This run uses the IHP SG13G2 PDK with a modified .lib file. The gates' delay, capacitance and power values were changed, so the results differ from those of the original IHP SG13G2. The other PDK files (.lef, .gds, wire RC) are unchanged.

[src/rtl/nw_fill_controller_pkg.sv]
// Shared types and constants for the Needleman-Wunsch fill sequencer.
package nw_fill_controller_pkg;

  // Sequencer states, 3-bit encoding.
  typedef enum logic [2:0] {
    ST_IDLE     = 3'd0,
    ST_INIT     = 3'd1,
    ST_READ     = 3'd2,
    ST_WAIT_MAX = 3'd3,
    ST_WRITE    = 3'd4,
    ST_NEXT     = 3'd5,
    ST_DONE     = 3'd6
  } state_e;

  // Score word width and the most negative representable score.
  localparam int SCORE_W   = 9;
  localparam int SCORE_MIN = -256;

  // Gap penalty used when seeding row 0 and column 0.
  localparam int GAP_DEFAULT = -2;

endpackage

[src/rtl/nw_index_walker.sv]
// Row-major (i,j) walker over cells (1,1)..(N,N) with a last-cell flag.
module nw_index_walker #(
  parameter int N  = 128,
  parameter int AW = $clog2(N + 1) + 1
) (
  input  logic          clk,
  input  logic          rst,
  input  logic          clear,
  input  logic          load_first,
  input  logic          advance,
  output logic [AW-1:0] i,
  output logic [AW-1:0] j,
  output logic          last
);

  localparam logic [AW-1:0] LAST_IDX = AW'(N);
  localparam logic [AW-1:0] ONE      = AW'(1);

  logic [AW-1:0] i_q, i_d;
  logic [AW-1:0] j_q, j_d;

  // Next index: clear on start, (1,1) after init, row-major step otherwise; never wraps past N.
  always_comb begin
    i_d = i_q;
    j_d = j_q;
    if (clear) begin
      i_d = '0;
      j_d = '0;
    end else if (load_first) begin
      i_d = ONE;
      j_d = ONE;
    end else if (advance) begin
      if (j_q < LAST_IDX) begin
        j_d = j_q + ONE;
      end else if (i_q < LAST_IDX) begin
        i_d = i_q + ONE;
        j_d = ONE;
      end
    end
  end

  // Index registers with asynchronous active-low reset.
  always_ff @(posedge clk or negedge rst) begin
    if (!rst) begin
      i_q <= '0;
      j_q <= '0;
    end else begin
      i_q <= i_d;
      j_q <= j_d;
    end
  end

  assign i    = i_q;
  assign j    = j_q;
  assign last = (i_q == LAST_IDX) && (j_q == LAST_IDX);

endmodule

[src/rtl/nw_fill_controller.sv]
// Needleman-Wunsch fill sequencer: seeds row/column 0, then walks every cell
// through read burst, max wait, write and index advance. Outputs are registered
// from the next state so they are glitch-free Moore signals.
module nw_fill_controller
  import nw_fill_controller_pkg::*;
#(
  parameter int N       = 128,
  parameter int BitAddr = $clog2(N + 1),
  parameter int GAP     = GAP_DEFAULT
) (
  input  logic                      clk,
  input  logic                      rst,
  input  logic                      start,
  input  logic                      abort,
  input  logic                      signal,
  input  logic                      hit,
  input  logic                      max_valid,
  output logic                      en_init,
  output logic                      en_read,
  output logic                      en_ins,
  output logic                      we,
  output logic                      change_index,
  output logic [BitAddr:0]          i,
  output logic [BitAddr:0]          j,
  output logic [BitAddr:0]          addr_init,
  output logic signed [SCORE_W-1:0] data_init,
  output logic                      busy,
  output logic                      done
);

  localparam int AW = BitAddr + 1;

  localparam logic [AW-1:0]             N_IDX     = AW'(N);
  localparam logic [AW-1:0]             ONE       = AW'(1);
  localparam logic signed [SCORE_W-1:0] MIN_SCORE = SCORE_W'(SCORE_MIN);
  localparam logic signed [SCORE_W:0]   MIN_EXT   = (SCORE_W + 1)'(SCORE_MIN);
  localparam logic signed [SCORE_W:0]   GAP_EXT   = (SCORE_W + 1)'(GAP);

  // Adds one gap penalty to the running init score, clamping at the score floor.
  function automatic logic signed [SCORE_W-1:0] sat_add_gap(
    input logic signed [SCORE_W-1:0] a
  );
    logic signed [SCORE_W:0] sum;
    sum = {a[SCORE_W-1], a} + GAP_EXT;
    if (sum < MIN_EXT) begin
      return MIN_SCORE;
    end
    return sum[SCORE_W-1:0];
  endfunction

  state_e                      state_q, state_d;
  logic [AW-1:0]               k_q, k_d;
  logic signed [SCORE_W-1:0]   acc_q, acc_d;

  logic                        en_init_q, en_init_d;
  logic                        en_read_q, en_read_d;
  logic                        en_ins_q, en_ins_d;
  logic                        we_q, we_d;
  logic                        change_index_q, change_index_d;
  logic [AW-1:0]               addr_init_q, addr_init_d;
  logic signed [SCORE_W-1:0]   data_init_q, data_init_d;
  logic                        busy_q, busy_d;
  logic                        done_q, done_d;

  logic                        wk_clear, wk_load, wk_adv, wk_last;
  logic [AW-1:0]               wk_i, wk_j;

  nw_index_walker #(
    .N  (N),
    .AW (AW)
  ) u_walker (
    .clk        (clk),
    .rst        (rst),
    .clear      (wk_clear),
    .load_first (wk_load),
    .advance    (wk_adv),
    .i          (wk_i),
    .j          (wk_j),
    .last       (wk_last)
  );

  // State, init counters and registered outputs; reset drops everything to zero at once.
  always_ff @(posedge clk or negedge rst) begin
    if (!rst) begin
      state_q        <= ST_IDLE;
      k_q            <= '0;
      acc_q          <= '0;
      en_init_q      <= 1'b0;
      en_read_q      <= 1'b0;
      en_ins_q       <= 1'b0;
      we_q           <= 1'b0;
      change_index_q <= 1'b0;
      addr_init_q    <= '0;
      data_init_q    <= '0;
      busy_q         <= 1'b0;
      done_q         <= 1'b0;
    end else begin
      state_q        <= state_d;
      k_q            <= k_d;
      acc_q          <= acc_d;
      en_init_q      <= en_init_d;
      en_read_q      <= en_read_d;
      en_ins_q       <= en_ins_d;
      we_q           <= we_d;
      change_index_q <= change_index_d;
      addr_init_q    <= addr_init_d;
      data_init_q    <= data_init_d;
      busy_q         <= busy_d;
      done_q         <= done_d;
    end
  end

  // Next-state logic; abort overrides every other transition and blocks counter/index updates.
  always_comb begin
    state_d  = state_q;
    k_d      = k_q;
    acc_d    = acc_q;
    wk_clear = 1'b0;
    wk_load  = 1'b0;
    wk_adv   = 1'b0;
    if (abort) begin
      state_d = ST_IDLE;
    end else begin
      unique case (state_q)
        ST_IDLE: begin
          if (start) begin
            state_d  = ST_INIT;
            k_d      = '0;
            acc_d    = '0;
            wk_clear = 1'b1;
          end
        end
        ST_INIT: begin
          if (hit) begin
            if (k_q < N_IDX) begin
              k_d   = k_q + ONE;
              acc_d = sat_add_gap(acc_q);
            end else begin
              wk_load = 1'b1;
              state_d = ST_READ;
            end
          end
        end
        ST_READ: begin
          if (signal) state_d = ST_WAIT_MAX;
        end
        ST_WAIT_MAX: begin
          if (max_valid) state_d = ST_WRITE;
        end
        ST_WRITE: begin
          state_d = ST_NEXT;
        end
        ST_NEXT: begin
          if (wk_last) begin
            state_d = ST_DONE;
          end else begin
            wk_adv  = 1'b1;
            state_d = ST_READ;
          end
        end
        ST_DONE: begin
          state_d = ST_IDLE;
        end
        default: begin
          state_d = ST_IDLE;
        end
      endcase
    end
  end

  // Output decode from the upcoming state so every output comes straight off a flop.
  always_comb begin
    en_init_d      = (state_d == ST_INIT);
    en_read_d      = (state_d == ST_READ);
    en_ins_d       = (state_d == ST_WRITE);
    we_d           = (state_d == ST_INIT) || (state_d == ST_WRITE);
    change_index_d = (state_d == ST_NEXT);
    busy_d         = (state_d != ST_IDLE);
    done_d         = (state_d == ST_DONE);
    addr_init_d    = '0;
    data_init_d    = '0;
    if (state_d == ST_INIT) begin
      addr_init_d = k_d;
      data_init_d = acc_d;
    end
  end

  assign en_init      = en_init_q;
  assign en_read      = en_read_q;
  assign en_ins       = en_ins_q;
  assign we           = we_q;
  assign change_index = change_index_q;
  assign addr_init    = addr_init_q;
  assign data_init    = data_init_q;
  assign busy         = busy_q;
  assign done         = done_q;
  assign i            = wk_i;
  assign j            = wk_j;

endmodule

[config.mk]
export PLATFORM = ihp-sg13g2
export DESIGN_NAME = nw_fill_controller
export DESIGN_NICKNAME = d
export VERILOG_FILES = /design/src/rtl/nw_fill_controller_pkg.sv /design/src/rtl/nw_index_walker.sv /design/src/rtl/nw_fill_controller.sv
export SDC_FILE = /design/constraint.sdc
export NUM_CORES = 1
export LEC_CHECK = 0
export ABC_AREA = 1
export BUFFER_PORTS_ARGS = -buffer_cell sg13g2_buf_2
export CORE_ASPECT_RATIO = 0.8
export CORE_MARGIN = 20
export CORE_UTILIZATION = 57
export DETAILED_ROUTE_END_ITERATION = 10
export HOLD_SLACK_MARGIN = 0.05
export LIB_FILES = /design/modified/sg13g2_stdcell_typ_1p20V_25C.lib
export PLACE_DENSITY = 0.85
export SLEW_MARGIN = 10
export SYNTH_ARGS = -nofsm -noshare
export SYNTH_HDL_FRONTEND = slang
export SYNTH_SLANG_ARGS = --single-unit
export TNS_END_PERCENT = 30
[constraint.sdc]
create_clock -name clk -period 1.2 [get_ports clk]
set_clock_uncertainty 0.1 [all_clocks]
set_input_delay 0 -clock clk [delete_from_list [all_inputs] [get_ports clk]]
set_output_delay 0 -clock clk [all_outputs]
set_load 0.02 [all_outputs]
[ihp-sg13g2_excerpts/config.mk]
# Excerpt of ihp-sg13g2/config.mk
# The design's config.mk overrides what is set with ?=.
export DONT_USE_CELLS += \
sg13g2_lgcp_1 \
sg13g2_sighold \
sg13g2_slgcp_1 \
sg13g2_dfrbp_2
export CORE_MARGIN ?= 17.5
export PLACE_DENSITY ?= 0.65
export MIN_ROUTING_LAYER    ?= Metal2
export MAX_ROUTING_LAYER    ?= Metal5
[ihp-sg13g2_excerpts/tech.lef]
# Excerpt of ihp-sg13g2/lef/sg13g2_tech.lef
LAYER Metal2
  TYPE ROUTING ;
  DIRECTION VERTICAL ;
  PITCH 0.48 ;
  WIDTH 0.20 ;
END Metal2
LAYER Metal3
  TYPE ROUTING ;
  DIRECTION HORIZONTAL ;
  PITCH 0.42 ;
  WIDTH 0.20 ;
END Metal3
LAYER Metal4
  TYPE ROUTING ;
  DIRECTION VERTICAL ;
  PITCH 0.48 ;
  WIDTH 0.20 ;
END Metal4
LAYER Metal5
  TYPE ROUTING ;
  DIRECTION HORIZONTAL ;
  PITCH 0.42 ;
  WIDTH 0.20 ;
END Metal5
# Excerpt of ihp-sg13g2/lef/sg13g2_stdcell.lef
SITE CoreSite
  CLASS CORE ;
  SIZE 0.48 BY 3.78 ;
END CoreSite
[ihp-sg13g2_excerpts/setRC.tcl]
# Excerpt of ihp-sg13g2/setRC.tcl
# kohm/um and pF/um, for estimates until the routed wires are extracted.
set_layer_rc -layer Metal2 -resistance 2.53519E-03 -capacitance 1.69121E-04
set_layer_rc -layer Metal3 -resistance 1.54329E-03 -capacitance 1.82832E-04
set_layer_rc -layer Metal4 -resistance 6.31424E-04 -capacitance 1.66454E-04
set_layer_rc -layer Metal5 -resistance 6.84051E-04 -capacitance 8.57431E-05
set_wire_rc -signal -resistance 2.07259E-03 -capacitance 1.73072E-04
set_wire_rc -clock -resistance 2.48603E-03 -capacitance 1.44812E-04
[ihp-sg13g2_excerpts/modified/cells.lib]
/* modified .lib (not the original values) */
/* Excerpt of the modified library that the flow read. Cells: for some kinds of gate, the type with
   the most total area after synthesis (run 1). It also covers part of the worst setup path after
   synthesis (run 1). Some of that path's arcs have their delay table, with only the index points
   near the path's slews and loads. The other tables are samples, cut to their first index points.
   Everything else is left out. */
/* /design/modified/sg13g2_stdcell_typ_1p20V_25C.lib (modified) */
library (sg13g2_stdcell_typ_1p20V_25C) {
  delay_model : table_lookup;
  capacitive_load_unit (1,pf);
  leakage_power_unit : "1pW";
  time_unit : "1ns";
  voltage_unit : "1V";
  nom_voltage : 1.2;
  power_lut_template (POWER_7x7ds1) {
    variable_1 : input_transition_time;
    variable_2 : total_output_net_capacitance;
  }
  lu_table_template (TIMING_DELAY_7x7ds1) {
    variable_1 : input_net_transition;
    variable_2 : total_output_net_capacitance;
  }
  power_lut_template (passive_POWER_7x1ds1) {
    variable_1 : input_transition_time;
  }
  cell (sg13g2_a21oi_1) {
    area : 9.072;
    cell_leakage_power : 215.217;
    pin (Y) {
      direction : "output";
      function : "!((A1*A2)+B1)";
      max_capacitance : 0.3;
      timing () {
        related_pin : "A1";
        timing_sense : negative_unate;
        timing_type : combinational;
        cell_rise (TIMING_DELAY_7x7ds1) {
          index_1 ("0.0186, 0.0966");
          index_2 ("0.001, 0.0234, 0.039");
          values ( \
            "0.0440956, 0.167981, 0.252612", \
            "0.0682889, 0.198492, 0.283522" \
          );
        }
      }
    }
    pin (A1) {
      direction : "input";
      capacitance : 0.00277281;
    }
    pin (A2) {
      direction : "input";
      capacitance : 0.00280553;
    }
    pin (B1) {
      direction : "input";
      capacitance : 0.00264803;
    }
  }
  cell (sg13g2_and2_1) {
    area : 9.072;
    cell_leakage_power : 192.654;
    pin (X) {
      direction : "output";
      function : "(A*B)";
      max_capacitance : 0.3;
      timing () {
        related_pin : "A";
        timing_sense : positive_unate;
        timing_type : combinational;
        cell_rise (TIMING_DELAY_7x7ds1) {
          index_1 ("0.0186, 0.0966, 0.174");
          index_2 ("0.001, 0.0234, 0.039");
          values ( \
            "0.053038, 0.108066, 0.143028", \
            "0.0787898, 0.134596, 0.169498", \
            "0.0956888, 0.152156, 0.187238" \
          );
        }
      }
    }
    pin (A) {
      direction : "input";
      capacitance : 0.00264426;
    }
    pin (B) {
      direction : "input";
      capacitance : 0.00263756;
    }
  }
  cell (sg13g2_buf_1) {
    area : 7.2576;
    cell_leakage_power : 183.126;
    pin (X) {
      direction : "output";
      function : "A";
      max_capacitance : 0.3;
    }
    pin (A) {
      direction : "input";
      capacitance : 0.00244446;
    }
  }
  cell (sg13g2_buf_4) {
    area : 14.5152;
    pin (X) {
      direction : "output";
      function : "A";
      max_capacitance : 1.2;
      timing () {
        related_pin : "A";
        timing_sense : positive_unate;
        timing_type : combinational;
        cell_rise (TIMING_DELAY_7x7ds1) {
          index_1 ("0.0186, 0.0966");
          index_2 ("0.001, 0.0936");
          values ( \
            "0.0467694, 0.0966715", \
            "0.0742909, 0.124974" \
          );
        }
      }
    }
    pin (A) {
      direction : "input";
      capacitance : 0.00399832;
    }
  }
  cell (sg13g2_dfrbpq_1) {
    area : 48.9888;
    cell_leakage_power : 893.403;
    pin (Q) {
      direction : "output";
      function : "IQ";
      max_capacitance : 0.3;
      timing () {
        related_pin : "CLK";
        timing_sense : non_unate;
        timing_type : rising_edge;
        cell_fall (TIMING_DELAY_7x7ds1) {
          index_1 ("0.0186, 0.0966, 0.174");
          index_2 ("0.001, 0.0234, 0.039");
          values ( \
            "0.092571, 0.125471, 0.146239", \
            "0.115136, 0.148112, 0.168962", \
            "0.130306, 0.163264, 0.184091" \
          );
        }
      }
    }
    pin (CLK) {
      direction : "input";
      capacitance : 0.00243732;
      internal_power () {
        rise_power (passive_POWER_7x1ds1) {
          index_1 ("0.0186, 0.0966, 0.174");
          values ( \
            "0.0106049, 0.0102341, 0.0102594" \
          );
        }
      }
    }
    pin (D) {
      direction : "input";
      capacitance : 0.00124927;
    }
    pin (RESET_B) {
      direction : "input";
      capacitance : 0.00447626;
    }
    ff (IQ,IQN) {
      clear : "RESET_B'";
      clocked_on : "CLK";
      next_state : "D";
    }
  }
  cell (sg13g2_inv_1) {
    area : 5.4432;
    cell_leakage_power : 57.9629;
    pin (Y) {
      direction : "output";
      function : "!(A)";
      max_capacitance : 0.3;
      internal_power () {
        related_pin : "A";
        rise_power (POWER_7x7ds1) {
          index_1 ("0.0186, 0.0966, 0.174");
          index_2 ("0.001, 0.0234");
          values ( \
            "0.00138172, 0.0017768", \
            "0.00138131, 0.00155687", \
            "0.00154827, 0.00150619" \
          );
        }
      }
    }
    pin (A) {
      direction : "input";
      capacitance : 0.0030395;
    }
  }
  cell (sg13g2_inv_2) {
    area : 7.2576;
    pin (Y) {
      direction : "output";
      function : "!(A)";
      max_capacitance : 0.6;
      timing () {
        related_pin : "A";
        timing_sense : negative_unate;
        timing_type : combinational;
        cell_rise (TIMING_DELAY_7x7ds1) {
          index_1 ("0.0186, 0.0966, 0.174");
          index_2 ("0.001, 0.0468");
          values ( \
            "0.0202064, 0.0952614", \
            "0.0380398, 0.143189", \
            "0.0466989, 0.180919" \
          );
        }
      }
    }
    pin (A) {
      direction : "input";
      capacitance : 0.00601537;
    }
  }
  cell (sg13g2_nand2_1) {
    area : 7.2576;
    cell_leakage_power : 119.431;
    pin (Y) {
      direction : "output";
      function : "!(A*B)";
      max_capacitance : 0.3;
      internal_power () {
        related_pin : "B";
        rise_power (POWER_7x7ds1) {
          index_1 ("0.0186, 0.0966, 0.174");
          index_2 ("0.001, 0.0234");
          values ( \
            "0.00199488, 0.00214576", \
            "0.00183887, 0.00200654", \
            "0.00195784, 0.00194348" \
          );
        }
      }
    }
    pin (A) {
      direction : "input";
      capacitance : 0.00251076;
    }
    pin (B) {
      direction : "input";
      capacitance : 0.00259096;
    }
  }
  cell (sg13g2_nand2_2) {
    area : 10.8864;
    pin (Y) {
      direction : "output";
      function : "!(A*B)";
      max_capacitance : 0.6;
      timing () {
        related_pin : "A";
        timing_sense : negative_unate;
        timing_type : combinational;
        cell_fall (TIMING_DELAY_7x7ds1) {
          index_1 ("0.0186, 0.0966, 0.174, 0.3294");
          index_2 ("0.001, 0.0468");
          values ( \
            "0.0185985, 0.0860863", \
            "0.032605, 0.113823", \
            "0.0405078, 0.137915", \
            "0.0511448, 0.175819" \
          );
        }
      }
    }
    pin (A) {
      direction : "input";
      capacitance : 0.00486471;
    }
    pin (B) {
      direction : "input";
      capacitance : 0.00497042;
    }
  }
  cell (sg13g2_nor2_1) {
    area : 7.2576;
    cell_leakage_power : 98.679;
    pin (Y) {
      direction : "output";
      function : "!(A+B)";
      max_capacitance : 0.3;
    }
    pin (A) {
      direction : "input";
      capacitance : 0.00249336;
    }
    pin (B) {
      direction : "input";
      capacitance : 0.00239363;
    }
  }
  cell (sg13g2_nor2_2) {
    area : 10.8864;
    pin (Y) {
      direction : "output";
      function : "!(A+B)";
      max_capacitance : 0.3;
      timing () {
        related_pin : "B";
        timing_sense : negative_unate;
        timing_type : combinational;
        cell_rise (TIMING_DELAY_7x7ds1) {
          index_1 ("0.0186, 0.0966");
          index_2 ("0.001, 0.0234");
          values ( \
            "0.0313715, 0.10031", \
            "0.0521007, 0.134574" \
          );
        }
      }
    }
    pin (A) {
      direction : "input";
      capacitance : 0.00475872;
    }
    pin (B) {
      direction : "input";
      capacitance : 0.00459554;
    }
  }
  cell (sg13g2_o21ai_1) {
    area : 9.072;
    cell_leakage_power : 197.558;
    pin (Y) {
      direction : "output";
      function : "!((A1+A2)*B1)";
      max_capacitance : 0.3;
      timing () {
        related_pin : "A1";
        timing_sense : negative_unate;
        timing_type : combinational;
        cell_rise (TIMING_DELAY_7x7ds1) {
          index_1 ("0.0186, 0.0966");
          index_2 ("0.001, 0.0234, 0.039");
          values ( \
            "0.0715204, 0.239281, 0.354153", \
            "0.102023, 0.273954, 0.389129" \
          );
        }
      }
    }
    pin (A1) {
      direction : "input";
      capacitance : 0.00289953;
    }
    pin (A2) {
      direction : "input";
      capacitance : 0.00287292;
    }
    pin (B1) {
      direction : "input";
      capacitance : 0.00276028;
    }
  }
  cell (sg13g2_or2_1) {
    area : 9.072;
    cell_leakage_power : 176.938;
    pin (X) {
      direction : "output";
      function : "(A+B)";
      max_capacitance : 0.3;
      timing () {
        related_pin : "A";
        timing_sense : positive_unate;
        timing_type : combinational;
        cell_rise (TIMING_DELAY_7x7ds1) {
          index_1 ("0.0186, 0.0966");
          index_2 ("0.001, 0.0234");
          values ( \
            "0.0400204, 0.0868621", \
            "0.0664066, 0.11362" \
          );
        }
      }
    }
    pin (A) {
      direction : "input";
      capacitance : 0.00234531;
    }
    pin (B) {
      direction : "input";
      capacitance : 0.00218226;
    }
  }
  cell (sg13g2_tielo) {
    area : 7.2576;
    cell_leakage_power : 95.4492;
    pin (L_LO) {
      direction : "output";
      function : "0";
    }
  }
  cell (sg13g2_xnor2_1) {
    area : 14.5152;
    cell_leakage_power : 202.558;
    pin (Y) {
      direction : "output";
      function : "!(A^B)";
      max_capacitance : 0.3;
      timing () {
        related_pin : "A";
        timing_sense : non_unate;
        timing_type : combinational;
        cell_rise (TIMING_DELAY_7x7ds1) {
          index_1 ("0.0186, 0.0966");
          index_2 ("0.001, 0.0234, 0.039");
          values ( \
            "0.0565719, 0.193872, 0.287401", \
            "0.0852153, 0.227326, 0.321234" \
          );
        }
      }
    }
    pin (A) {
      direction : "input";
      capacitance : 0.00556557;
    }
    pin (B) {
      direction : "input";
      capacitance : 0.00503743;
    }
  }
}
Results with the modified .lib:
* Yosys cells after proc, flatten, opt, wreduce, memory -nomap -nowiden
Cells that the tools add are included.
Cells by class: order comparisons 4, muxes and demuxes 47, add/sub/neg operators 4, equality and inequality tests 13, reductions and logical operators 9
Operators by type and width (count):
- $mux W9 | 22
- $pmux W9 S2 | 2
- $add A9 B1 Y9 const B | 3
- $lt A9 B8 Y1 const B | 3
- $mux W3 | 7
- $eq A9 B8 Y1 const B | 2
- $pmux W3 S6 | 1
- $eq A3 B3 Y1 const B | 5
- $mux W1 | 15
- $add A9 B2 Y10 const B | 1
- $lt A10 B9 Y1 const B | 1
- $eq A3 B2 Y1 const B | 3
- $reduce_bool A3 Y1 | 3
- $eq A3 B1 Y1 const B | 2
- $reduce_bool A4 Y1 | 1
- $logic_not A3 Y1 | 1
- $ne A3 B1 Y1 const B | 1
- $reduce_and A3 Y1 | 1
- $reduce_and A2 Y1 | 1
- $logic_and A1 B1 Y1 | 1
- $logic_or A1 B1 Y1 | 1
Word-level totals: bits of input ports 7, output and inout port bits 43, register bits 64, logic and storage cells 91

* Depth between registers and ports, before layout
Gate-level depths: netlist (run 1).
depth after elaboration 13, depth in mapped cells 12, gate-level depth less buffers 12

* Modules after synthesis
Synthesis (run 1) repeated with hierarchy kept, for this count alone.
Second synthesis, totals: cell total of the unflattened synthesis 408, area, all modules 5826.0 µm²
By module, submodules not included:
- nw_fill_controller | sequential area each 2253.5 µm², area an instance 4007.9 µm², cells each 271, times used 1
- nw_index_walker | sequential area each 832.8 µm², area an instance 1818.0 µm², cells each 137, times used 1

* Least setup slack after synthesis (run 1)
Ideal clock, no wire load.
path type register -> register, start point register state_q[1], end point register u_walker.j_q[1] (netlist: u_walker.j[1]), path slack 0.318 ns, path buffers 1, data arrival time 0.714 ns, clock period less this slack 0.882 ns, setup time 0.068 ns, required time 1.032 ns, cell stages (with the launch flop) 13, cells stage by stage dfrbpq_1 -> nor2_2 -> nand2_2 -> nor2_2 -> nand2_2 -> nand2_2 -> inv_4 -> nand3_1 -> buf_4 -> nand2_2 -> inv_2 -> nand2b_1 -> nand2_1
On the way: longest elaborated chain between the ends 5, elaborated cells between the ends (all ways) 14, those cells by class eq/ne (2); mux (8); reduce/logical (4)
RTL lines:
- start: declaration | line nw_fill_controller.sv:51 | state_e state_q, state_d;
- start signal: assignment | line nw_fill_controller.sv:98 | state_q <= state_d;
- $eq A3 B1 Y1, or another cell as far along | line nw_fill_controller.sv:124 | unique case (state_q)
- $mux W1 | line nw_fill_controller.sv:124
- $mux W1 | line nw_fill_controller.sv:121 | if (abort) begin
- $reduce_bool A4 Y1 (no source line), or another cell as far along
- $reduce_and A2 Y1 (no source line) or $mux W9 (tied branches)
- end signal: assignment | line nw_index_walker.sv:49 | j_q <= j_d;
- end: declaration | line nw_index_walker.sv:20 | logic [AW-1:0] j_q, j_d;
Several ways; a longest one is shown, not always the timed one. A chain may end at the register's enable or synchronous reset.

* Worst setup path after layout (run 1)
start point register state_q[2], end point register u_walker.j_q[0] (netlist: u_walker.j[0])
The elaborated chain is that of the path after synthesis.

* Cells and area after synthesis (run 1), for the excerpt's cell types
Cells by type:
- dfrbpq_1 | count 63, total area 3086.3 µm²
- nand2_1 | count 137, total area 994.3 µm²
- inv_1 | count 59, total area 321.1 µm²
- nor2_1 | count 21, total area 152.4 µm²
- xnor2_1 | count 7, total area 101.6 µm²
- nand2_2 | count 8, total area 87.1 µm²
- o21ai_1 | count 8, total area 72.6 µm²
- nor2_2 | count 5, total area 54.4 µm²
- buf_1 | count 5, total area 36.3 µm²
- a21oi_1 | count 3, total area 27.2 µm²
- or2_1 | count 3, total area 27.2 µm²
- and2_1 | count 2, total area 18.1 µm²
- buf_4 | count 1, total area 14.5 µm²
- inv_2 | count 2, total area 14.5 µm²
- tielo | count 1, total area 7.3 µm²
- other types (13) | count 87, total area 860.0 µm²
- all cells | count 412, total area 5875.0 µm²

* Worst setup path after synthesis (run 1), arc by arc
Ideal clock, no wire load.
Launch: path type register -> register, clock arrival at the launching flip-flop 0.0000 ns
Arc by arc:
- dfrbpq_1 | arc CLK to Q, transitions rise to fall, input transition 0.0000 ns, load 0.0176 pF, arc delay 0.1115 ns
- nor2_2 | arc A to Y, transitions fall to rise, input transition 0.0372 ns, load 0.0100 pF, arc delay 0.0733 ns
- nand2_2 | arc A to Y, transitions rise to fall, input transition 0.0623 ns, load 0.0248 pF, arc delay 0.0655 ns
- nor2_2 | arc B to Y, transitions fall to rise, input transition 0.0598 ns, load 0.0188 pF, arc delay 0.1026 ns
- nand2_2 | arc A to Y, transitions rise to fall, input transition 0.0999 ns, load 0.0097 pF, arc delay 0.0485 ns
- nand2_2 | arc B to Y, transitions fall to rise, input transition 0.0367 ns, load 0.0173 pF, arc delay 0.0369 ns
- inv_4 | arc A to Y, transitions rise to fall, input transition 0.0342 ns, load 0.0272 pF, arc delay 0.0417 ns
- nand3_1 | arc A to Y, transitions fall to rise, input transition 0.0331 ns, load 0.0042 pF, arc delay 0.0265 ns
- buf_4 | arc A to X, transitions rise to rise, input transition 0.0280 ns, load 0.0216 pF, arc delay 0.0612 ns
- nand2_2 | arc B to Y, transitions rise to fall, input transition 0.0257 ns, load 0.0257 pF, arc delay 0.0604 ns
- inv_2 | arc A to Y, transitions fall to rise, input transition 0.0596 ns, load 0.0053 pF, arc delay 0.0381 ns
- nand2b_1 | arc B to Y, transitions rise to fall, input transition 0.0295 ns, load 0.0025 pF, arc delay 0.0318 ns
- nand2_1 | arc A to Y, transitions fall to rise, input transition 0.0207 ns, load 0.0012 pF, arc delay 0.0161 ns
At the end point: data arrival time 0.7141 ns, required time 1.0320 ns, path slack 0.3179 ns

Results with the modified .lib:
==> flow_metrics.tcl, run 1 <==
set metrics [dict create \
    run_status "finished, violations left" \
    violations "fanout limit" \
    clk_latency_ns 0.21 \
    overflow 0 \
    post-cts-setup-buffers 0 \
    yosysSeqAreaShare_pct 52.53 \
    powerDensity_nw_per_um2 783.4 \
    io_pins 50 \
    vias_per_cell 5.644 \
    clock_path_buffers 2 \
    die_x_um 153.5 \
    slew_headroom_pct 91.22 \
    maxSlewViolCount 0 \
    worst_pin_slew_ns 0.2201 \
    syn_area_sq_um 5875 \
    yosys_warnings 1 \
    synth_area_per_cell_sq_um 14.26 \
    routed.top_layer "Metal4" \
    fin_setup_tns_ns 0 \
    core-area_sq_um 9849 \
    cpMostUsedCell "nand2_2" \
    critPathArrivalTime_ns 1.20 \
    layout-drive-gt1-share_pct 17.89 \
    grt_pass1_vias 2896 \
    leakagePower_nw 355.6 \
    drcViolationCount 0 \
    initial_core_util_pct 59.65 \
    die-area_sq_um 20080 \
    metal3WireLength_um 4787 \
    fin_cells 503 \
    max_clock_freq_mhz 865.3 \
    cts-root-buf "buf_4" \
    crit_type "reg2reg" \
    numCtsBuffers 17 \
    final_common_cell "nand2_1" \
    cts_tree "done" \
    num_rows 23 \
    maxCapViolations 0 \
    cts_max_level 4 \
    synth_cell_types 28 \
    n_tap_cell 0 \
    wl_um 10870 \
    place.detailed.hpwl_um 8423 \
    cpMaxStageDelayCell "dlygate4sd3_1" \
    via_count 2839 \
    cp_num_buf_inv 3 \
    cp_top_family "simple AND/OR/NAND/NOR gates" \
    hp-class "reg2reg" \
    most-common-layout-cells "nand2_1, dfrbpq_1, inv_1, buf_2, nand3_1" \
    numPortBuffers 48 \
    min_period_over_period_pct 96.30 \
    peakVddDrop_mv 8.906 \
    wl_per_cell_um 21.61 \
    fin_crit_ns 1.156 \
    syn_inst 412 \
    antenna_cells 0 \
    wl_metal2_um 5594 \
    critical_path.max_fanout 6 \
    clk_pin_slew_ns 0.02 \
    yosys_register_bits 63 \
    drv_fanout 1 \
    gp_congestion 0.4958 \
    slowest_delay_ns 0.26 \
    grt_setup_unrepaired "false" \
    grtUsageTotal_pct 7.656 \
    fp.dieH_um 130.8 \
    drtIter0Drc 169 \
    antenna_found_initial 0 \
    area_growth_pct 18.99 \
    nets 511 \
    crit_required_ns 1.24 \
    hold_viol 0 \
    setup_viol 0 \
    dr.pass1.iters 4 \
    nFillCells 471 \
    cp_cell_sequence "nor2_2 > nand2_2 > nor2_2 > nand2_2 > nand2_2 > inv_4 > nand2_2 > buf_1 > nand4_1 > dlygate4sd3_1 > nand2_1" \
    grt_first_pass_wirelength_um 17470 \
    dp_cells 475 \
    start_kind "flop" \
    grt_max_degree 17 \
    syn-num-nets 419 \
    critPathCaptureType "flop" \
    timing.hold.ws_ns 0.07316 \
    finalPower_mw 5.477 \
    metal4_length_um 490 \
    final_antenna_net_count 0 \
    cts_sinks 63 \
]
[metal layers]
| layer | vias to the layer above | GRT usage (%) |
|---|---|---|
| Metal5 | - | 0 |
| Metal2 | 1240 | 19.56 |
| Metal4 | 0 | 0 |
| Metal3 | 88 | 11.97 |
| Metal1 | 1511 | - |
[sequential cells by signal, summed over array words and instances, names as in the netlist, 3 cells and up]
signal and count:
acc_q 9, addr_init 9, data_init 9, k_q 9, state_q 3, u_walker.i 9, u_walker.j 8
[synthesized netlist by cell type]
library cell  instances  area share [%]
nand2_1             137              17
dfrbpq_1             63              53
inv_1                59             5.5
nand3_1              33             5.1
nor2_1               21             2.6
nand4_1              18             3.3
nand2b_1             12             1.9
nand2_2               8             1.5
o21ai_1               8             1.2
xnor2_1               7             1.7
nor3_1                6            0.93
buf_1                 5            0.62
nor2_2                5            0.93
nor2b_1               5            0.77
a21oi_1               3            0.46
inv_4                 3            0.56
nand3b_1              3            0.65
or2_1                 3            0.46
and2_1                2            0.31
inv_2                 2            0.25
nor4_1                2            0.37
a21o_1                1            0.22
a22oi_1               1            0.18
buf_2                 1            0.15
buf_4                 1            0.25
nand2b_2              1            0.25
nor3_2                1            0.28
tielo                 1            0.12
[repair_timing]
action,4_1_cts,5_1_grt
hold endpoints to repair,84,0
resized for setup,0,1
endpoints found under the setup margin,0,1
hold buffers,10,0
[final timing paths]
kind	end	slack, ns	from	depth (start not counted)
worst max-delay path	u_walker.j[0]$_DFFE_PN0P_	0.04	state_q[2]$_DFF_PN0_	11
max in group asynchronous	acc_q[3]$_DFF_PN0_	0.61	rst	5
worst min register to register	acc_q[0]$_DFF_PN0_	0.07	acc_q[0]$_DFF_PN0_	2
worst max register to register	u_walker.j[0]$_DFFE_PN0P_	0.04	state_q[2]$_DFF_PN0_	11
min in group asynchronous	k_q[2]$_DFF_PN0_	0.12	rst	3
worst min-delay path	acc_q[0]$_DFF_PN0_	0.07	acc_q[0]$_DFF_PN0_	2
[where the power goes]
| part | total [mW] | switching, mW | internal (mW) |
|---|---|---|---|
| Combinational | 0.769 | 0.438 | 0.331 |
| Sequential | 3.14 | 0.123 | 3.02 |
| Clock | 1.56 | 0.542 | 1.02 |
| Total | 5.48 | 1.10 | 4.37 |
[kinds of logic (layout without fill, tap and decap cells)]
kind of cell / after synthesis / count (layout) / synth area share (%)
compound gates: 13 / 13 / 2.099
other cells: 1 / 1 / 0.1235
simple gates: 257 / 257 / 36.23
xor+xnor: 7 / 7 / 1.729
flops: 63 / 63 / 52.53
buf+inv: 71 / 162 / 7.288
[per-stage QoR]
| step | area (sq um) | worst slack, ns | utilization, % |
|---|---|---|---|
| global route | 6991 | 0.001716 | 70.98 |
| CTS | 6980 | 0.05996 | 70.87 |
| detailed placement | 6418 | 0.1723 | 65.16 |
| floorplan | 5875 | 0.3179 | - |
| global placement | 6418 | 0.1979 | 65.16 |
| finish | 6991 | 0.04436 | 70.98 |
[worst register-to-register path, stage by stage (launching register included)]
cell and delay (ns):
dfrbpq_1 0.13, nor2_2 0.08, nand2_2 0.04, nor2_2 0.13, nand2_2 0.07, nand2_2 0.05
inv_4 0.04, nand2_2 0.04, buf_1 0.08, nand4_1 0.06, dlygate4sd3_1 0.26, nand2_1 0.02
[cell type report]
| class | instances | area, sq um | share of cell area (%) |
|---|---|---|---|
| tie cells | 1 | 7.258 | 0.1038 |
| clock buffers | 18 | 399.2 | 5.710 |
| multi-input cells | 277 | 2364 | 33.82 |
| inverters | 64 | 368.3 | 5.269 |
| flip-flops and latches | 63 | 3086 | 44.15 |
| repair buffers | 80 | 765.7 | 10.95 |
Note: power is estimated with default switching activity, not from simulation.
==> run 2: changes to the inputs <==
Clock period 1.2 ns to 1.17 ns, I/O delays scaled along.
Results with the modified .lib:
==> flow_metrics.tcl, run 2 (synthesized netlist as in run 1, its figures left out) <==
set metrics [dict create \
    start_kind "flop" \
    final_common_cell "nand2_1" \
    final_antenna_net_count 0 \
    critPathCaptureType "flop" \
    area_growth_pct 19.39 \
    antenna_found_initial 0 \
    dr.pass1.iters 4 \
    timing.hold.ws_ns 0.07107 \
    utilization_pct 71.22 \
    n_tap_cell 0 \
    r2r_start "k_q[8]$_DFF_PN0_" \
    wl_um 11050 \
    fin_setup_tns_ns 0 \
    finalPower_mw 5.652 \
    layout-drive-gt1-share_pct 18.11 \
    num_rows 23 \
    numPortBuffers 48 \
    gp_congestion 0.4972 \
    maxSlewViolCount 0 \
    crit_type "reg2reg" \
    worst_pin_slew_ns 0.1651 \
    drv_fanout 1 \
    vias_per_cell 5.762 \
    place.detailed.hpwl_um 8276 \
    r2r-end "acc_q[3]$_DFF_PN0_" \
    drtIter0Drc 135 \
    setup_viol 0 \
    hp-class "in2async" \
    die-area_sq_um 20080 \
    hold_viol 0 \
    overflow 0 \
    die_x_um 153.5 \
    powerDensity_nw_per_um2 805.8 \
    slew_headroom_pct 93.42 \
    min_period_over_period_pct 97.92 \
    clk_latency_ns 0.21 \
    grt_max_degree 17 \
    grt_pass1_vias 2865 \
    final_area_sq_um 7014 \
    antenna_cells 0 \
    clk_pin_slew_ns 0.02 \
    reg2reg_slack_ns 0.02 \
    run_status "finished, violations left" \
    critPathArrivalTime_ns 1.18 \
    most-common-layout-cells "nand2_1, dfrbpq_1, inv_1, buf_2, nand3_1" \
    maxCapViolations 0 \
    metal4_length_um 594 \
    wl_metal2_um 5687 \
    rr_worst_depth 10 \
    cts_max_level 4 \
    metal3WireLength_um 4732 \
    crit_required_ns 1.21 \
    cts-root-buf "buf_4" \
    drcViolationCount 0 \
    via_count 2927 \
    cts_sinks 63 \
    max_clock_freq_mhz 872.8 \
    fin_crit_ns 1.146 \
    numCtsBuffers 17 \
    place_area_sq_um 6418 \
    peakVddDrop_mv 12.02 \
    grtUsageTotal_pct 7.611 \
    critical_path.max_fanout 4 \
    wl_per_cell_um 21.76 \
    leakagePower_nw 356.3 \
    clock_path_buffers 2 \
    cts_tree "done" \
    fp.dieH_um 130.8 \
    nets 516 \
    violations "fanout limit" \
    initial_core_util_pct 59.65 \
    io_pins 50 \
    grt_first_pass_wirelength_um 17370 \
    core-area_sq_um 9849 \
]
## run 2: worst max path at each step
stage | from | end | depth (start not counted)
2_1_floorplan | state_q[1]$_DFF_PN0_ | u_walker.j[1]$_DFFE_PN0P_ | 12
3_3_place_gp | k_q[7]$_DFF_PN0_ | addr_init[1]$_DFF_PN0_ | 9
3_5_place_dp | k_q[7]$_DFF_PN0_ | addr_init[1]$_DFF_PN0_ | 9
4_1_cts | k_q[7]$_DFF_PN0_ | acc_q[3]$_DFF_PN0_ | 9
5_1_grt | acc_q[1]$_DFF_PN0_ | acc_q[3]$_DFF_PN0_ | 10
6_report | k_q[8]$_DFF_PN0_ | acc_q[3]$_DFF_PN0_ | 10
## run 2: power breakdown
group	total, mW	switching (mW)	internal [mW]
Combinational	0.820	0.466	0.354
Clock	1.61	0.558	1.05
Sequential	3.23	0.128	3.10
## run 2: stage by stage
step	setup WS (ns)	std cells
final	0.02428	508
after global routing	-0.05601	508
after CTS	0.01873	502
after detailed placement	0.1420	476
after global placement	0.1710	476
after floorplan	0.2879	412
## run 2: what timing repair did
item                                   in CTS  in global routing
setup buffers                               0                  6
endpoints found under the hold margin      66                  0
hold buffers                                8                  0
resized for setup                           0                  6
setup endpoints to repair                   0                  2
## run 2: routing by layer
layer | up-vias | share of wire (%) | global-route usage, %
Metal1 | 1530 | - | -
Metal2 | 1299 | 51 | 19.90
Metal3 | 94 | 43 | 11.28
Metal4 | 4 | 5.4 | 0.3622
Metal5 | - | 0.35 | 0
## run 2: critical path: stages, from the launching register on
cell and delay [ns]:
dfrbpq_1 0.11, nor2_2 0.07, nand3_1 0.10, nor2_2 0.09
nand4_1 0.13, buf_2 0.08, nand3_1 0.03, nand2_1 0.04
nand2_1 0.03, nand2_1 0.04, dlygate4sd3_1 0.25
## run 2: final cells by class
cell class | instances | area [sq um]
tie cells | 1 | 7.258
clock buffers | 18 | 399.2
flip-flops and latches | 63 | 3088
fillers | 467 | 2834
multi-input cells | 277 | 2371
inverters | 64 | 370.1
repair buffers | 85 | 778.4
==> run 3: changes to the inputs <==
Settings changed: SYNTH_HIERARCHICAL from default to 1.
Results with the modified .lib:
==> flow_metrics.tcl, run 3 <==
set metrics [dict create \
    run_status "finished, violations left" \
    violations "fanout limit" \
    slew_headroom_pct 92.13 \
    drv_fanout 1 \
    metal3_usage_pct 11.56 \
    max_clock_freq_mhz 933.6 \
    peakVddDrop_mv 14.47 \
    via_count 2899 \
    synth_area_per_cell_sq_um 14.28 \
    yosysSeqAreaShare_pct 52.97 \
    core-area_sq_um 9807 \
    yosys_register_bits 63 \
    start_kind "flop" \
    clock_path_buffers 2 \
    drcViolationCount 0 \
    cpMaxStageDelayCell "dlygate4sd3_1" \
    critPathArrivalTime_ns 1.11 \
    hold_viol 0 \
    crit_required_ns 1.21 \
    most-common-layout-cells "nand2_1, inv_1, dfrbpq_1, buf_2, nand3_1" \
    dr.pass1.iters 4 \
    utilization_pct 71.27 \
    slowest_delay_ns 0.25 \
    syn_inst 408 \
    reg2reg_slack_ns 0.1 \
    clk_latency_ns 0.21 \
    fin_setup_tns_ns 0 \
    n_tap_cell 0 \
    numPortBuffers 48 \
    numCtsBuffers 17 \
    gp_congestion 0.4989 \
    wl_per_cell_um 21.24 \
    num_rows 23 \
    cts_tree "done" \
    final_area_sq_um 6989 \
    clk_pin_slew_ns 0.02 \
    nets 513 \
    synthTopCellsByArea "dfrbpq_1, nand2_1, inv_1, nand3_1, o21ai_1" \
    dp_slack_ns 0.05086 \
    yosys_most_used_dff "dfrbpq_1" \
    min_period_over_period_pct 91.55 \
    maxCapViolations 0 \
    setup_viol 0 \
    overflow 0 \
    antenna_found_initial 0 \
    cts-root-buf "buf_4" \
    grtUsageTotal_pct 7.383 \
    place.detailed.hpwl_um 8007 \
    die-area_sq_um 19960 \
    hp-class "reg2reg" \
    area_growth_pct 19.96 \
    final_common_cell "nand2_1" \
    yosys_warnings 4 \
    antenna_cells 0 \
    yosys.area.top_type "dfrbpq_1" \
    fp.dieH_um 130.4 \
    place_area_sq_um 6358 \
    metal2_usage_pct 18.84 \
    vias_per_cell 5.741 \
    syn_area_sq_um 5826 \
    die_x_um 153.0 \
    final_antenna_net_count 0 \
    grt_pass1_vias 2878 \
    cts_max_level 4 \
    metal4_usage_pct 0 \
    initial_core_util_pct 59.41 \
    crit_type "reg2reg" \
    wl_um 10730 \
    worst_pin_slew_ns 0.1973 \
    grt_first_pass_wirelength_um 17040 \
    io_pins 50 \
    grt_max_degree 17 \
    syn-num-nets 415 \
    maxSlewViolCount 0 \
    critical_path.max_fanout 4 \
    yosysMostFrequentCell "nand2_1" \
    busiest_layer "Metal2" \
    cts_sinks 63 \
    leakagePower_nw 349.5 \
    layout-drive-gt1-share_pct 20.20 \
    synth_cell_types 26 \
    critPathCaptureType "flop" \
    drtIter0Drc 183 \
    cp_cell_sequence "nor2_2 > nand2_2 > nor2_1 > inv_2 > nand4_1 > nand2_1 > nor2_1 > nand2_1 > dlygate4sd3_1 > inv_1" \
    powerDensity_nw_per_um2 770.3 \
    fin_crit_ns 1.071 \
    synth_top_area_share_pct 52.97 \
    finalWorstSetupSlack_ns 0.09884 \
    synth_common_cells "nand2_1, inv_1, dfrbpq_1" \
]
[run 3: cell count changes after synthesis, sizes merged, moves of 3 or more]
cell    previous run  this run
and2               2         7
inv               64        75
nand2            145       125
nand2b            13        20
nand3             33        30
nand4             18        13
nor2              26        29
nor2b              5         2
nor3               7         4
o21ai              8        22
or2                3         0
xnor2              7         1
[run 3: routing by layer]
metal,wire length (um),vias up,part of all wire (%)
Metal5,0,-,0
Metal2,5613,1312,52
Metal4,385,0,3.6
Metal3,4726,81,44
Metal1,-,1506,-
[run 3: report_power, final]
group,switching (mW),internal (mW)
sequential,0.0876,3.03
combinational,0.379,0.270
clock,0.564,1.05
[run 3: layout make-up]
type / instances / area, sq um
sequential: 63 / 3086
clock buffer: 18 / 399.2
multi-input combinational: 262 / 2244
timing repair buffer: 86 / 821.9
fill: 482 / 2818
tie: 1 / 7.258
inverter: 75 / 430.0
[run 3: timing repair]
action / in CTS / in global routing
hold endpoints to repair: 65 / 0
gates resized for setup: 0 / 5
setup buffers: 0 / 4
setup endpoints to repair: 0 / 32
hold buffers: 10 / 0
[run 3: kinds of logic (layout without fill, tap and decap cells)]
| group | after synthesis | in the layout | share of synthesized area (%) |
|---|---|---|---|
| AND/OR/NAND/NOR | 235 | 235 | 33.60 |
| other | 1 | 1 | 0.1246 |
| flip-flops | 63 | 63 | 52.97 |
| XOR/XNOR | 1 | 1 | 0.2491 |
| buffers and inverters | 82 | 179 | 8.751 |
| AO/OA/AOI/OAI | 26 | 26 | 4.296 |
[run 3: per-stage QoR]
stage,hold WS (ns),total power [mW],cells
2_1_floorplan,-0.04180,3.526,408
3_3_place_gp,0.02839,3.719,473
3_5_place_dp,0.02996,3.747,473
4_1_cts,0.08485,5.395,501
5_1_grt,0.1021,5.564,505
6_report,0.08751,5.384,505
[run 3: worst max-delay path: cells and delay by family (launching register included)]
family / cells / cell delay (ns)
and+or+nand+nor: 7 / 0.45
DFF: 1 / 0.12
buffers and inverters: 3 / 0.34
[run 3: final timing paths]
kind	startpoint	to	cells after the start
max in group asynchronous	rst	en_ins$_DFF_PN0_	5
worst min-delay path	acc_q[7]$_DFF_PN0_	acc_q[7]$_DFF_PN0_	2
worst min register to register	acc_q[7]$_DFF_PN0_	acc_q[7]$_DFF_PN0_	2
min in group asynchronous	rst	data_init[8]$_DFF_PN0_	3
worst max-delay path	state_q[1]$_DFF_PN0_	en_read$_DFF_PN0_	10
worst max register to register	state_q[1]$_DFF_PN0_	en_read$_DFF_PN0_	10
